--- src/rtl/spi_config_loader_pkg.sv ---
// Shared definitions for the SPI configuration loader and the network core it
// feeds: frame field positions, FSM state encoding and parameter-file defaults.
package spi_config_loader_pkg;

  // 16-bit frame: [15] R/W (1 = read), [14:12] reserved, [11:8] addr, [7:0] data
  localparam int RW_BIT   = 15;
  localparam int ADDR_MSB = 11;
  localparam int ADDR_LSB = 8;
  localparam int DATA_MSB = 7;
  localparam int DATA_LSB = 0;

  // Parameter register-file shape, shared with the spiking-network core
  localparam int         NUM_REGS_DEF      = 15;
  localparam logic [7:0] THRESHOLD_RST_DEF = 8'd255;

  typedef enum logic [1:0] {
    IDLE    = 2'd0,
    SHIFT   = 2'd1,
    COMMIT  = 2'd2,
    WAIT_CS = 2'd3
  } cfg_state_e;

  // True when addr names an implemented parameter register
  function automatic logic addr_in_range(input logic [3:0] addr,
                                         input logic [4:0] num_regs);
    return ({1'b0, addr} < num_regs);
  endfunction

endpackage

--- src/rtl/spi_config_loader_sync_edge_detect.sv ---
// Multi-flop synchronizer for an asynchronous pin, with single-cycle rise and
// fall pulses derived from the synchronized level.
//   clk, rst_n : system clock, asynchronous active-low reset
//   async_in   : asynchronous input pin
//   sync_out   : synchronized level (STAGES cycles of latency)
//   rise, fall : one-cycle pulses on synchronized edges
module spi_config_loader_sync_edge_detect #(
  parameter int   STAGES  = 2,
  parameter logic RST_VAL = 1'b0
) (
  input  logic clk,
  input  logic rst_n,
  input  logic async_in,
  output logic sync_out,
  output logic rise,
  output logic fall
);

  logic [STAGES-1:0] chain;
  logic              prev;

  always_ff @(posedge clk or negedge rst_n) begin
    if (!rst_n) begin
      chain <= {STAGES{RST_VAL}};
      prev  <= RST_VAL;
    end else begin
      chain <= {chain[STAGES-2:0], async_in};
      prev  <= chain[STAGES-1];
    end
  end

  assign sync_out = chain[STAGES-1];
  assign rise     = sync_out & ~prev;
  assign fall     = ~sync_out & prev;

endmodule

--- src/rtl/spi_config_loader.sv ---
// SPI mode-0 configuration front end for the spiking-network core. Receives
// 16-bit frames, issues single-cycle parameter writes and keeps a shadow copy
// of every parameter byte so the host can read values back over MISO.
//   clk, rst_n        : system clock, asynchronous active-low reset
//   spi_sclk/cs_n/mosi: asynchronous SPI inputs (sclk idles low)
//   spi_miso          : read data, driven only during bits 8..15 of read frames
//   cfg_addr/cfg_data : register-file write address/data (held between writes)
//   cfg_write_enable  : one-cycle write strobe
//   busy              : frame in progress (SHIFT or COMMIT)
//   frame_error       : one-cycle pulse on an aborted or out-of-range write
module spi_config_loader
  import spi_config_loader_pkg::*;
#(
  parameter int         SYNC_STAGES   = 2,
  parameter int         NUM_REGS      = NUM_REGS_DEF,
  parameter logic [7:0] THRESHOLD_RST = THRESHOLD_RST_DEF
) (
  input  logic       clk,
  input  logic       rst_n,
  input  logic       spi_sclk,
  input  logic       spi_cs_n,
  input  logic       spi_mosi,
  output logic       spi_miso,
  output logic [3:0] cfg_addr,
  output logic [7:0] cfg_data,
  output logic       cfg_write_enable,
  output logic       busy,
  output logic       frame_error
);

  localparam logic [4:0] NREGS = NUM_REGS[4:0];
  // Header byte is complete after 8 bits; its fields sit 8 positions lower then
  localparam int HDR_SHIFT = 8;

  cfg_state_e state, state_nxt;

  logic                   sclk_lvl_unused, sclk_rise, sclk_fall;
  logic                   cs_n_s, cs_rise, cs_fall;
  logic [SYNC_STAGES-1:0] mosi_chain;
  logic                   mosi_s;

  logic [4:0]  bit_cnt;
  logic [15:0] shift_reg;
  logic [15:0] frame_nxt;
  logic [7:0]  tx_reg;
  logic        rd_frame;
  logic [7:0]  shadow [NUM_REGS];

  logic        shift_evt, last_bit;
  logic [3:0]  hdr_addr;
  logic        commit_addr_ok;

  spi_config_loader_sync_edge_detect #(.STAGES(SYNC_STAGES), .RST_VAL(1'b0)) u_sync_sclk (
    .clk      (clk),
    .rst_n    (rst_n),
    .async_in (spi_sclk),
    .sync_out (sclk_lvl_unused),
    .rise     (sclk_rise),
    .fall     (sclk_fall)
  );

  spi_config_loader_sync_edge_detect #(.STAGES(SYNC_STAGES), .RST_VAL(1'b1)) u_sync_cs (
    .clk      (clk),
    .rst_n    (rst_n),
    .async_in (spi_cs_n),
    .sync_out (cs_n_s),
    .rise     (cs_rise),
    .fall     (cs_fall)
  );

  // mosi only needs a level; it is sampled on the synced sclk rise, and since
  // it shares the sclk synchronizer depth it is stable by then
  always_ff @(posedge clk or negedge rst_n) begin
    if (!rst_n) mosi_chain <= '0;
    else        mosi_chain <= {mosi_chain[SYNC_STAGES-2:0], spi_mosi};
  end
  assign mosi_s = mosi_chain[SYNC_STAGES-1];

  assign frame_nxt      = {shift_reg[14:0], mosi_s};
  assign shift_evt      = (state == SHIFT) && sclk_rise;
  assign last_bit       = shift_evt && (bit_cnt == 5'd15);
  assign hdr_addr       = frame_nxt[ADDR_MSB-HDR_SHIFT:ADDR_LSB-HDR_SHIFT];
  assign commit_addr_ok = addr_in_range(shift_reg[ADDR_MSB:ADDR_LSB], NREGS);

  // State register
  always_ff @(posedge clk or negedge rst_n) begin
    if (!rst_n) state <= IDLE;
    else        state <= state_nxt;
  end

  // Next state and strobes
  always_comb begin
    state_nxt        = state;
    cfg_write_enable = 1'b0;
    frame_error      = 1'b0;
    case (state)
      IDLE: begin
        if (cs_fall) state_nxt = SHIFT;
      end
      SHIFT: begin
        // A 16th bit arriving with cs_n rising still completes the frame
        if (last_bit) begin
          state_nxt = COMMIT;
        end else if (cs_rise) begin
          frame_error = 1'b1;
          state_nxt   = IDLE;
        end
      end
      COMMIT: begin
        state_nxt = WAIT_CS;
        if (!shift_reg[RW_BIT]) begin
          if (commit_addr_ok) cfg_write_enable = 1'b1;
          else                frame_error      = 1'b1;
        end
      end
      WAIT_CS: begin
        // Level test so a cs_n rise already seen during COMMIT is not lost
        if (cs_n_s) state_nxt = IDLE;
      end
      default: state_nxt = IDLE;
    endcase
  end

  // Frame datapath, shadow copy and core-facing write registers
  always_ff @(posedge clk or negedge rst_n) begin
    if (!rst_n) begin
      bit_cnt   <= '0;
      shift_reg <= '0;
      tx_reg    <= '0;
      rd_frame  <= 1'b0;
      cfg_addr  <= '0;
      cfg_data  <= '0;
      for (int i = 0; i < NUM_REGS; i++) begin
        shadow[i] <= (i == 0) ? THRESHOLD_RST : 8'h00;
      end
    end else begin
      if ((state == IDLE) && cs_fall) begin
        bit_cnt  <= '0;
        rd_frame <= 1'b0;
      end

      if (shift_evt) begin
        shift_reg <= frame_nxt;
        bit_cnt   <= bit_cnt + 5'd1;
        if ((bit_cnt == 5'd7) && frame_nxt[RW_BIT-HDR_SHIFT]) begin
          rd_frame <= 1'b1;
          tx_reg   <= addr_in_range(hdr_addr, NREGS) ? shadow[hdr_addr] : 8'h00;
        end
      end

      // tx[7] already holds the MSB at bit 8, so shifting starts with bit 9
      if ((state == SHIFT) && sclk_fall && rd_frame &&
          (bit_cnt >= 5'd9) && (bit_cnt <= 5'd15)) begin
        tx_reg <= {tx_reg[6:0], 1'b0};
      end

      // Address/data are registered on the last bit so they are already
      // valid in the COMMIT cycle where the strobe is raised
      if (last_bit && !frame_nxt[RW_BIT] &&
          addr_in_range(frame_nxt[ADDR_MSB:ADDR_LSB], NREGS)) begin
        cfg_addr <= frame_nxt[ADDR_MSB:ADDR_LSB];
        cfg_data <= frame_nxt[DATA_MSB:DATA_LSB];
      end

      if (cfg_write_enable) begin
        shadow[shift_reg[ADDR_MSB:ADDR_LSB]] <= shift_reg[DATA_MSB:DATA_LSB];
      end
    end
  end

  assign busy     = (state == SHIFT) || (state == COMMIT);
  assign spi_miso = (rd_frame && (state == SHIFT) && (bit_cnt[4:3] == 2'b01))
                    ? tx_reg[7] : 1'b0;

endmodule
--- config.mk ---
export PLATFORM = ihp-sg13g2
export DESIGN_NAME = spi_config_loader
export DESIGN_NICKNAME = d
export VERILOG_FILES = /design/src/rtl/spi_config_loader_pkg.sv /design/src/rtl/spi_config_loader_sync_edge_detect.sv /design/src/rtl/spi_config_loader.sv
export SDC_FILE = /design/constraint.sdc
export NUM_CORES = 1
export LEC_CHECK = 0
export BUFFER_PORTS_ARGS = -buffer_cell sg13g2_buf_2
export CAP_MARGIN = 20
export CORE_AREA = 24 24 266 269
export CTS_CLUSTER_SIZE = 7
export DETAILED_ROUTE_END_ITERATION = 8
export DIE_AREA = 0 0 290 293
export PLACE_DENSITY = 0.38
export SYNTH_ARGS = -nofsm -noshare
export SYNTH_HDL_FRONTEND = slang
export SYNTH_SLANG_ARGS = --single-unit
--- constraint.sdc ---
create_clock -name clk -period 1.37 [get_ports clk]
set_input_delay 0.2055 -clock clk [delete_from_list [all_inputs] [get_ports clk]]
set_output_delay 0.2055 -clock clk [all_outputs]
set_load 0.005 [all_outputs]
==> flow_metrics.py, run 1 <==
metrics = {
    "detailed_routing": {
        "drt-total-wl_um": 29000,
        "drt_iter0_drc": 184,
        "viasPerCell": 6.65,
        "drc": 0,
        "dr_total_vias": 4997,
        "ant_nets": 0,
        "dr.pass1.iters": 4,
        "wire_per_inst_um": 38.6,
    },
    "critical_path": {
        "rr_worst_depth": 9,
        "cpPeakStageDelay_ns": 0.19,
        "crit_chain": "nand2b_2 -> nor4_2 -> nand3b_1 -> nand4_1 -> o21ai_1 -> buf_2",
        "r2r-start": "state[0]",
        "regToRegSetupSlack_ns": 0.05,
        "path_class": "register to output pin",
        "cpMaxStageDelayCell": "dfrbpq_2",
        "worst_setup_path_start_kind": "register",
        "crit_start": "state[1]",
        "r2r_end": "shadow[28]",
        "cp-end-kind": "output pin",
        "arrival_ns": 1.27,
        "required_ns": 1.16,
        "crit_path_max_fanout": 4,
    },
    "die": {
        "coreArea_mm2": 0.0585,
        "chipHeight_um": 293,
        "std_cell_rows": 64,
        "die_w_um": 290,
        "io_pins": 21,
        "die-area_mm2": 0.0850,
        "taps": 0,
        "floorplan.initialDensity_pct": 24.7,
    },
    "clocking": {
        "cts_root_buf": "buf_8",
        "cts.sinks": 172,
        "clockBufferDepth": 3,
        "clk_pin_slew_worst_paths_ns": 0.03,
        "numCtsBuffers": 49,
        "cts_tree": "built",
        "clk_latency_ns": 0.38,
        "htreeDepth": 5,
    },
    "synth": {
        "synth_fp_nets": 595,
        "ys_seq_area_share_pct": 58.4,
        "syn_area_per_cell_um2": 24.5,
        "synth-seq-cells": 172,
        "syn_area_mm2": 0.0144,
        "synth_cells": 590,
        "yosys.cell_types.count": 33,
        "synth_warnings": 1,
    },
    "grt": {
        "grtUsagemetal3_pct": 7.75,
        "grt_overflow_total": 0,
        "grt_pass1_wl_um": 43400,
        "first_global_vias": 5566,
        "antenna_found_initial": 0,
        "grt.metal2_usage_pct": 10.9,
        "busiest_layer": "Metal2",
        "grtUsagemetal4_pct": 0,
        "grt.total_usage_pct": 4.59,
        "grt_max_degree": 17,
    },
    "placement": {
        "pre_cts_ws_ns": 0.0409,
        "io_buffers": 20,
        "gp_congestion": 0.467,
        "dpl_cell_area_mm2": 0.0151,
        "hpwl_um": 21200,
    },
    "finish": {
        "drive_above_1_share_pct": 20.4,
        "area_delta_synth_final_pct": 17.8,
        "fin_area_mm2": 0.0170,
        "fin_nets": 746,
        "diodes": 0,
        "largest_reg_flops": 120,
    },
    "sta": {
        "setup_ws_ns": -0.104,
        "finalHoldViolations": 0,
        "finalMaxSlewViolations": 0,
        "relSlewSlack_pct": 89.3,
        "max_clock_freq_mhz": 678,
        "fin_skew_ns": 0.0237,
        "finalSetupViolations": 1,
        "rsz0062_at_grt": "yes",
        "worstMarginPinSlew_ns": 0.269,
        "drv_fanout": 1,
        "finalCritPeriodShare_pct": 108,
        "finalCriticalPeriod_ns": 1.47,
    },
    "power_and_ir_drop": {
        "irDropWorstVdd_uv": 6410,
        "power_density_mw_per_mm2": 808,
        "p_leak_nw": 2710,
    },
    "min_path": {
        "hold_path.startpoint": "u_sync_sclk.chain[0]",
        "hold_end": "u_sync_sclk.chain[1]",
        "min_path_type": "register to register",
        "hold_depth": 0,
    },
    "flow_run": {
        "maxCapViolCount": 0,
    },
    "run_status": {
        "status": "finished with violations",
        "violations": "max-fanout violations, negative setup slack",
    },
}
worst max-delay path, delay by kind of cell, from the launching register on:
kind	cells	cell delay, ns
AOI/OAI and AO/OA	1	0.08
buffers and inverters	1	0.10
DFF	1	0.19
and+or+nand+nor	4	0.53
layout make-up:
class / instances / area, um2
Fill cell: 3814 / 41500
Sequential cell: 172 / 8440
Multi-Input combinational cell: 343 / 5280
Timing Repair Buffer: 159 / 1640
Clock buffer: 49 / 1500
Inverter: 16 / 87.1
Clock inverter: 12 / 65.3
where the power goes:
group,switching [W],internal (W),total (W)
logic,0.000790,0.000701,0.00149
clock network,0.00169,0.00349,0.00518
registers,0.000110,0.00696,0.00707
total,0.00259,0.0112,0.0137
stage by stage:
step	setup TNS [ns]	hold WS, ns	util, %	power, W	cells
after floorplan	0	0.184	-	0.00810	590
after global placement	0	0.187	25.7	0.00864	669
after detailed placement	0	0.188	25.7	0.00866	669
after CTS	-0.228	0.195	28.6	0.0139	738
after global routing	-2.87	0.171	29.1	0.0142	751
final	-0.104	0.194	29.1	0.0137	751
layer usage:
| layer | wire (um) | vias up |
|---|---|---|
| Metal1 | - | 2572 |
| Metal2 | 15100 | 2398 |
| Metal3 | 13800 | 27 |
| Metal4 | 89 | 0 |
| Metal5 | 0 | - |
logic make-up after synthesis:
logic type | after synthesis | share of synthesized area [%]
flip-flops | 172 | 58.4
AO/OA/AOI/OAI | 55 | 3.73
AND/OR/NAND/NOR | 111 | 7.10
buffers and inverters | 75 | 5.39
multiplexers | 177 | 25.4
worst max-delay path by stage:
stage,end,depth (start not counted),slack (ns)
after global placement,cfg_data[2],7,0.06
after detailed placement,cfg_data[2],6,0.04
final,frame_error,6,-0.10
after floorplan,cfg_addr[0],7,0.18
after global routing,frame_error,6,-0.29
after CTS,frame_error,6,-0.17
what timing repair did:
| item | CTS | global route |
|---|---|---|
| hold buffers | 3 | 0 |
| setup buffers | 5 | 18 |
| resized for setup | 6 | 35 |
| setup endpoints to repair | 1 | 111 |
| endpoints found under the hold margin | 3 | 0 |
| pin swaps | 4 | 6 |
cell usage after synthesis, drive strengths merged:
| library cell | number | area (um2) |
|---|---|---|
| nand3b | 5 | 63.5 |
| nand4 | 7 | 76.2 |
| dfrbpq | 172 | 8430 |
| and2 | 2 | 18.1 |
| or4 | 1 | 14.5 |
| nor3 | 6 | 61.7 |
| mux2 | 154 | 2800 |
| nand2 | 37 | 272 |
| o21ai | 32 | 290 |
| a22oi | 17 | 184 |
| inv | 16 | 87.1 |
| and3 | 1 | 12.7 |
| a21oi | 5 | 50.8 |
| nand2b | 12 | 114 |
| buf | 59 | 691 |
| or2 | 3 | 29.0 |
| nor4 | 4 | 87.1 |
| a21o | 1 | 12.7 |
| nor2b | 12 | 109 |
| nand3 | 6 | 54.4 |
| nor2 | 15 | 112 |
| mux4 | 23 | 876 |
cell usage in the layout, fill, tap and decap left out, types with 2 or more instances in the layout:
| cell type | netlist | routed |
|---|---|---|
| nor3_1 | 5 | 3 |
| nor4_2 | 4 | 4 |
| nand2b_1 | 11 | 10 |
| nand4_1 | 7 | 7 |
| nor3_2 | 1 | 3 |
| buf_16 | 4 | 16 |
| buf_1 | 32 | 79 |
| mux2_1 | 153 | 153 |
| nor2b_1 | 12 | 10 |
| buf_8 | 4 | 50 |
| nand3_1 | 6 | 6 |
| nor2_2 | 1 | 6 |
| mux4_1 | 23 | 23 |
| nand3b_1 | 5 | 5 |
| inv_1 | 16 | 28 |
| dfrbpq_2 | 0 | 6 |
| nor2b_2 | 0 | 2 |
| nand2_1 | 36 | 36 |
| or2_1 | 2 | 2 |
| dlygate4sd3_1 | 0 | 3 |
| a21oi_1 | 4 | 4 |
| buf_2 | 17 | 47 |
| buf_4 | 2 | 13 |
| dfrbpq_1 | 172 | 166 |
| nand2b_2 | 1 | 2 |
| a22oi_1 | 17 | 17 |
| nor2_1 | 14 | 9 |
| o21ai_1 | 32 | 32 |
| and2_1 | 2 | 2 |
(Power assumes the default switching activity.)
==> run 2: changes to the inputs <==
CORE_AREA = 24 24 194 197   (was 24 24 266 269)
DIE_AREA = 0 0 218 221   (was 0 0 290 293)
PLACE_DENSITY = 0.68   (was 0.38)
==> run 2 against run 1 <==
Compared with the run above: the flow still finishes with violations (max-fanout violations, negative setup slack); sequential power rose by 0.6%; clock skew down 0.017 ns; power is 1.0% lower; setup slack lost 0.037 ns; first-iteration DRC count grew 39%; worst hold slack got worse by 0.063 ns; sequential share of layout area increased by 1.1 points; die area is 43% lower; fmax down 2.4%; final cell count fell by 3.1%; critical path type unchanged.
==> flow_metrics.py, run 2 (synthesis results as in run 1) <==
metrics = {
    "run_status": {
        "status": "finished with violations",
        "violations": "max-fanout violations, negative setup slack",
    },
    "sta": {
        "fin_skew_ns": 0.00678,
        "fin_setup_tns_ns": -0.141,
        "drv_fanout": 1,
        "finalMaxSlewViolations": 0,
        "worstMarginPinSlew_ns": 0.346,
        "max_clock_freq_mhz": 662,
        "relSlewSlack_pct": 86.2,
        "finalCriticalPeriod_ns": 1.51,
        "setup_ws_ns": -0.141,
        "hold_ws_ns": 0.132,
        "rsz0062_at_grt": "yes",
        "finalHoldViolations": 0,
        "finalSetupViolations": 1,
        "finalCritPeriodShare_pct": 110,
    },
    "finish": {
        "fin_util_pct": 57.6,
        "diodes": 0,
        "fin_nets": 723,
        "area_delta_synth_final_pct": 15.4,
        "largest_reg_flops": 120,
        "final_cell_mix": "164 x dfrbpq_1, 153 x mux2_1, 72 x buf_1",
        "final_common_cell": "dfrbpq_1",
        "drive_above_1_share_pct": 18.3,
    },
    "power_and_ir_drop": {
        "power_density_mw_per_mm2": 817,
        "irDropWorstVdd_uv": 7360,
        "p_leak_nw": 898,
    },
    "detailed_routing": {
        "drt-total-wl_um": 25700,
        "dr_total_vias": 4991,
        "drt_iter0_drc": 255,
        "ant_nets": 0,
        "dr.pass1.iters": 4,
        "wire_per_inst_um": 35.4,
        "drc": 0,
        "viasPerCell": 6.86,
    },
    "die": {
        "taps": 0,
        "die_w_um": 218,
        "coreArea_mm2": 0.0289,
        "die-area_mm2": 0.0482,
        "chipHeight_um": 221,
        "floorplan.initialDensity_pct": 50.0,
        "std_cell_rows": 45,
        "io_pins": 21,
    },
    "flow_run": {
        "maxCapViolCount": 0,
    },
    "clocking": {
        "clk_pin_slew_worst_paths_ns": 0.03,
        "htreeDepth": 5,
        "cts_tree": "built",
        "clockBufferDepth": 3,
        "cts.sinks": 172,
        "cts_root_buf": "buf_8",
        "clk_latency_ns": 0.37,
        "numCtsBuffers": 49,
    },
    "critical_path": {
        "crit_chain": "nand2b_2 -> nor4_2 -> nand3b_1 -> nand4_1 -> o21ai_1 -> buf_2",
        "arrival_ns": 1.31,
        "required_ns": 1.16,
        "cpPeakStageDelay_ns": 0.20,
        "path_buf_inv": 1,
        "cp_top_family": "simple AND/OR/NAND/NOR gates",
        "cp-end-kind": "output pin",
        "crit_cells": 6,
        "rr_worst_depth": 6,
        "path_class": "register to output pin",
        "worst_setup_path_start_kind": "register",
        "crit_path_max_fanout": 6,
        "regToRegSetupSlack_ns": 0.07,
        "cpMaxStageDelayCell": "dfrbpq_2",
    },
    "grt": {
        "antenna_found_initial": 0,
        "grt_max_degree": 17,
        "first_global_vias": 5476,
        "grt_overflow_total": 0,
        "grt.total_usage_pct": 7.31,
        "grt_pass1_wl_um": 40000,
    },
    "placement": {
        "gp_congestion": 0.462,
        "pre_cts_ws_ns": 0.0417,
        "io_buffers": 20,
        "hpwl_um": 18000,
    },
    "min_path": {
        "min_path_type": "input port to async pin",
    },
}
run 2: changes by cell type in the layout (fill, tap and decap cells not counted), moves of 2 or more:
cell and delta:
nor2_2 -5, nor2_1 +5, buf_1 -7, buf_2 -7, nor2b_2 -2, dfrbpq_2 +2
dfrbpq_1 -2, nor2b_1 +2, buf_8 -9
run 2: stage by stage:
step,cell area [um2],power [W],instances
floorplan,14400,0.00810,590
global placement,14900,0.00847,656
detailed placement,14900,0.00850,656
CTS,16700,0.0136,734
global route,16700,0.0140,728
finish,16700,0.0136,728
run 2: layout make-up:
| cell class | count | area (um2) |
|---|---|---|
| clock buffer | 49 | 1500 |
| clock inverter | 12 | 65.3 |
| fill | 1384 | 12200 |
| inverter | 16 | 88.9 |
| multi-input combinational | 343 | 5250 |
| sequential | 172 | 8440 |
| timing repair buffer | 136 | 1310 |
run 2: where the power goes:
part	switching (W)	internal (W)
Combinational	0.000701	0.000656
Clock	0.00165	0.00349
Sequential	0.000140	0.00697
run 2: path summary, 6_finish.rpt:
check,start,endpoint
worst min register to register,u_sync_sclk.chain[0],u_sync_sclk.chain[1]
worst max-delay path,state[1],frame_error
worst max register to register,state[0],shadow[92]
max in group asynchronous,rst_n,shadow[35]
min in group clk,u_sync_sclk.chain[0],u_sync_sclk.chain[1]
worst min-delay path,rst_n,shadow[80]
run 2: routing by layer:
layer / wire (um) / track usage [%] / share of wire [%]
Metal2: 14100 / 18.7 / 55
Metal3: 11000 / 11.3 / 43
Metal4: 604 / 0.166 / 2.3
Metal5: 6 / 0 / 0.023
run 2: repair_timing:
| action | in CTS | in global routing |
|---|---|---|
| setup buffers | 14 | 2 |
| hold buffers | 3 | 0 |
| gates resized for setup | 12 | 13 |
| pin swaps | 8 | 12 |
| endpoints found under the hold margin | 3 | 0 |
| endpoints found under the setup margin | 1 | 82 |
run 2: worst register-to-register path: cells and delay by family, from the launching register on:
family	cells	stage delay (ns)
flops	1	0.21
buf+inv	2	0.34
simple gates	3	0.45
mux	1	0.19
==> run 3: changes to the inputs <==
--- a/config.mk
+++ b/config.mk
@@ -13,3 +13,5 @@
 export DIE_AREA = 0 0 218 221
+export GPL_ROUTABILITY_DRIVEN = 0
 export PLACE_DENSITY = 0.68
+export SLEW_MARGIN = 20
 export SYNTH_ARGS = -nofsm -noshare
--- a/constraint.sdc
+++ b/constraint.sdc
@@ -3,2 +3,2 @@
 set_output_delay 0.2055 -clock clk [all_outputs]
-set_load 0.005 [all_outputs]
+set_load 0.05 [all_outputs]
==> run 3 against run 2 <==
Compared with the run above: the run still ends with max-fanout violations, negative setup slack unresolved; highest routed layer is now Metal4; utilization hardly changed; clock power hardly changed; sequential cell count stayed put; power hardly changed.
==> flow_metrics.py, run 3 (synthesis results as in run 1) <==
metrics = {
    "run_status": {
        "status": "finished with violations",
        "violations": "max-fanout violations, negative setup slack",
    },
    "clocking": {
        "cts_tree": "built",
        "clk_pin_slew_worst_paths_ns": 0.03,
        "cts_root_buf": "buf_8",
        "clk_latency_ns": 0.38,
        "htreeDepth": 5,
        "numCtsBuffers": 49,
        "cts.sinks": 172,
        "clockBufferDepth": 3,
    },
    "finish": {
        "final_cell_mix": "162 x dfrbpq_1, 153 x mux2_1, 80 x buf_1",
        "fin_area_mm2": 0.0167,
        "diodes": 0,
        "drive_above_1_share_pct": 18.2,
        "final_common_cell": "dfrbpq_1",
        "final_cells": 736,
        "largest_reg_flops": 120,
        "fin_nets": 731,
        "area_delta_synth_final_pct": 15.4,
        "fin_util_pct": 57.7,
    },
    "critical_path": {
        "path_buf_inv": 1,
        "cpMaxStageDelayCell": "dfrbpq_2",
        "required_ns": 1.16,
        "path_class": "register to output pin",
        "arrival_ns": 1.26,
        "cp-end-kind": "output pin",
        "crit_path_max_fanout": 5,
        "worst_setup_path_start_kind": "register",
        "cpPeakStageDelay_ns": 0.19,
        "crit_chain": "nand2b_2 -> nor4_2 -> nand3b_1 -> nand4_1 -> o21ai_1 -> buf_4",
        "cp_top_family": "simple AND/OR/NAND/NOR gates",
    },
    "grt": {
        "grtUsagemetal4_pct": 0.0647,
        "first_global_vias": 5418,
        "grt.metal2_usage_pct": 18.0,
        "antenna_found_initial": 0,
        "grt_pass1_wl_um": 39200,
        "grt_max_degree": 17,
        "grtUsagemetal3_pct": 11.3,
        "grt.total_usage_pct": 7.14,
        "busiest_layer": "Metal2",
        "grt_overflow_total": 0,
    },
    "die": {
        "io_pins": 21,
        "die_w_um": 218,
        "coreArea_mm2": 0.0289,
        "std_cell_rows": 45,
        "floorplan.initialDensity_pct": 50.0,
        "chipHeight_um": 221,
        "die-area_mm2": 0.0482,
        "taps": 0,
    },
    "power_and_ir_drop": {
        "irDropWorstVdd_uv": 16800,
        "power_density_mw_per_mm2": 817,
        "p_seq_share_pct": 52.3,
        "p_comb_share_pct": 10.1,
        "p_leak_nw": 891,
        "p_switching_w": 0.00251,
        "p_int_w": 0.0111,
        "swShare_pct": 18.4,
        "clock_power_share_pct": 37.6,
    },
    "sta": {
        "finalMaxSlewViolations": 0,
        "finalCritPeriodShare_pct": 107,
        "rsz0062_at_grt": "yes",
        "drv_fanout": 1,
        "hold_ws_ns": 0.0952,
        "max_clock_freq_mhz": 685,
        "finalSetupViolations": 1,
        "relSlewSlack_pct": 89.8,
        "setup_ws_ns": -0.0906,
        "fin_skew_ns": 0.0172,
        "finalHoldViolations": 0,
        "worstMarginPinSlew_ns": 0.255,
        "finalCriticalPeriod_ns": 1.46,
    },
    "min_path": {
        "min_path_type": "input port to async pin",
    },
    "placement": {
        "hpwl_um": 17400,
        "dpl_cell_area_mm2": 0.0149,
        "dp.cells": 659,
        "io_buffers": 20,
    },
    "flow_run": {
        "maxCapViolCount": 0,
    },
    "detailed_routing": {
        "drt_iter0_drc": 191,
        "dr.pass1.iters": 4,
        "drc": 0,
        "ant_nets": 0,
        "dr_total_vias": 4924,
        "wire_per_inst_um": 34.2,
        "drt-total-wl_um": 25200,
        "viasPerCell": 6.69,
    },
}
==> run 3: cell count changes in the layout (fill, tap and decap cells not counted), sizes merged <==
cell  previous run  this run
buf            182       190
==> run 3: worst register-to-register path, stage by stage (launching register included) <==
cell,delay [ns]
dfrbpq_2,0.21
nand2b_1,0.12
nor2_2,0.10
nand3_1,0.11
buf_1,0.09
buf_1,0.09
nor2_1,0.09
buf_4,0.17
mux2_1,0.18
==> run 3: power groups by stage <==
stage               Sequential (W)  Clock (W)  Combinational [W]
floorplan                  0.00704          0            0.00107
global placement           0.00717          0            0.00132
detailed placement         0.00717          0            0.00135
CTS                        0.00711    0.00515            0.00137
global route               0.00714    0.00537            0.00147
finish                     0.00712    0.00512            0.00137
==> run 3: cell type report <==
cell class / instances / area (um2)
Multi-Input combinational cell: 343 / 5250
Fill cell: 1409 / 12200
Sequential cell: 172 / 8440
Clock inverter: 12 / 65.3
Clock buffer: 49 / 1500
Timing Repair Buffer: 144 / 1310
Inverter: 16 / 88.9
==> run 3: final timing paths <==
path                                    startpoint                 end  slack [ns]  depth (start not counted)
worst max-delay path                      state[1]         frame_error       -0.09                          6
min in group clk                u_sync_cs.chain[0]  u_sync_cs.chain[1]        0.19                          0
worst min-delay path                         rst_n       mosi_chain[0]         0.1                          1
worst max register to register            state[0]           shadow[6]        0.08                          8
worst min register to register  u_sync_cs.chain[0]  u_sync_cs.chain[1]        0.19                          0
max in group asynchronous                    rst_n           shadow[2]        0.75                          3
==> run 3: layer usage <==
| layer | wire, um | vias to the layer above |
|---|---|---|
| Metal3 | 11000 | 53 |
| Metal4 | 271 | 0 |
| Metal5 | 0 | - |
| Metal2 | 13900 | 2332 |
| Metal1 | - | 2539 |
==> run 3: repair_timing <==
| item | CTS | global route |
|---|---|---|
| resized for setup | 12 | 11 |
| pin swaps | 9 | 6 |
| hold endpoints to repair | 3 | 0 |
| hold buffers | 3 | 0 |
| setup buffers | 13 | 6 |
| endpoints found under the setup margin | 3 | 26 |
==> run 3: through the flow <==
| stage | setup WS (ns) | setup TNS (ns) | power, W |
|---|---|---|---|
| floorplan | 0.0484 | 0 | 0.00812 |
| global placement | 0.0751 | 0 | 0.00849 |
| detailed placement | 0.0151 | 0 | 0.00852 |
| CTS | -0.122 | -0.169 | 0.0136 |
| global route | -0.225 | -0.244 | 0.0140 |
| finish | -0.0906 | -0.0906 | 0.0136 |
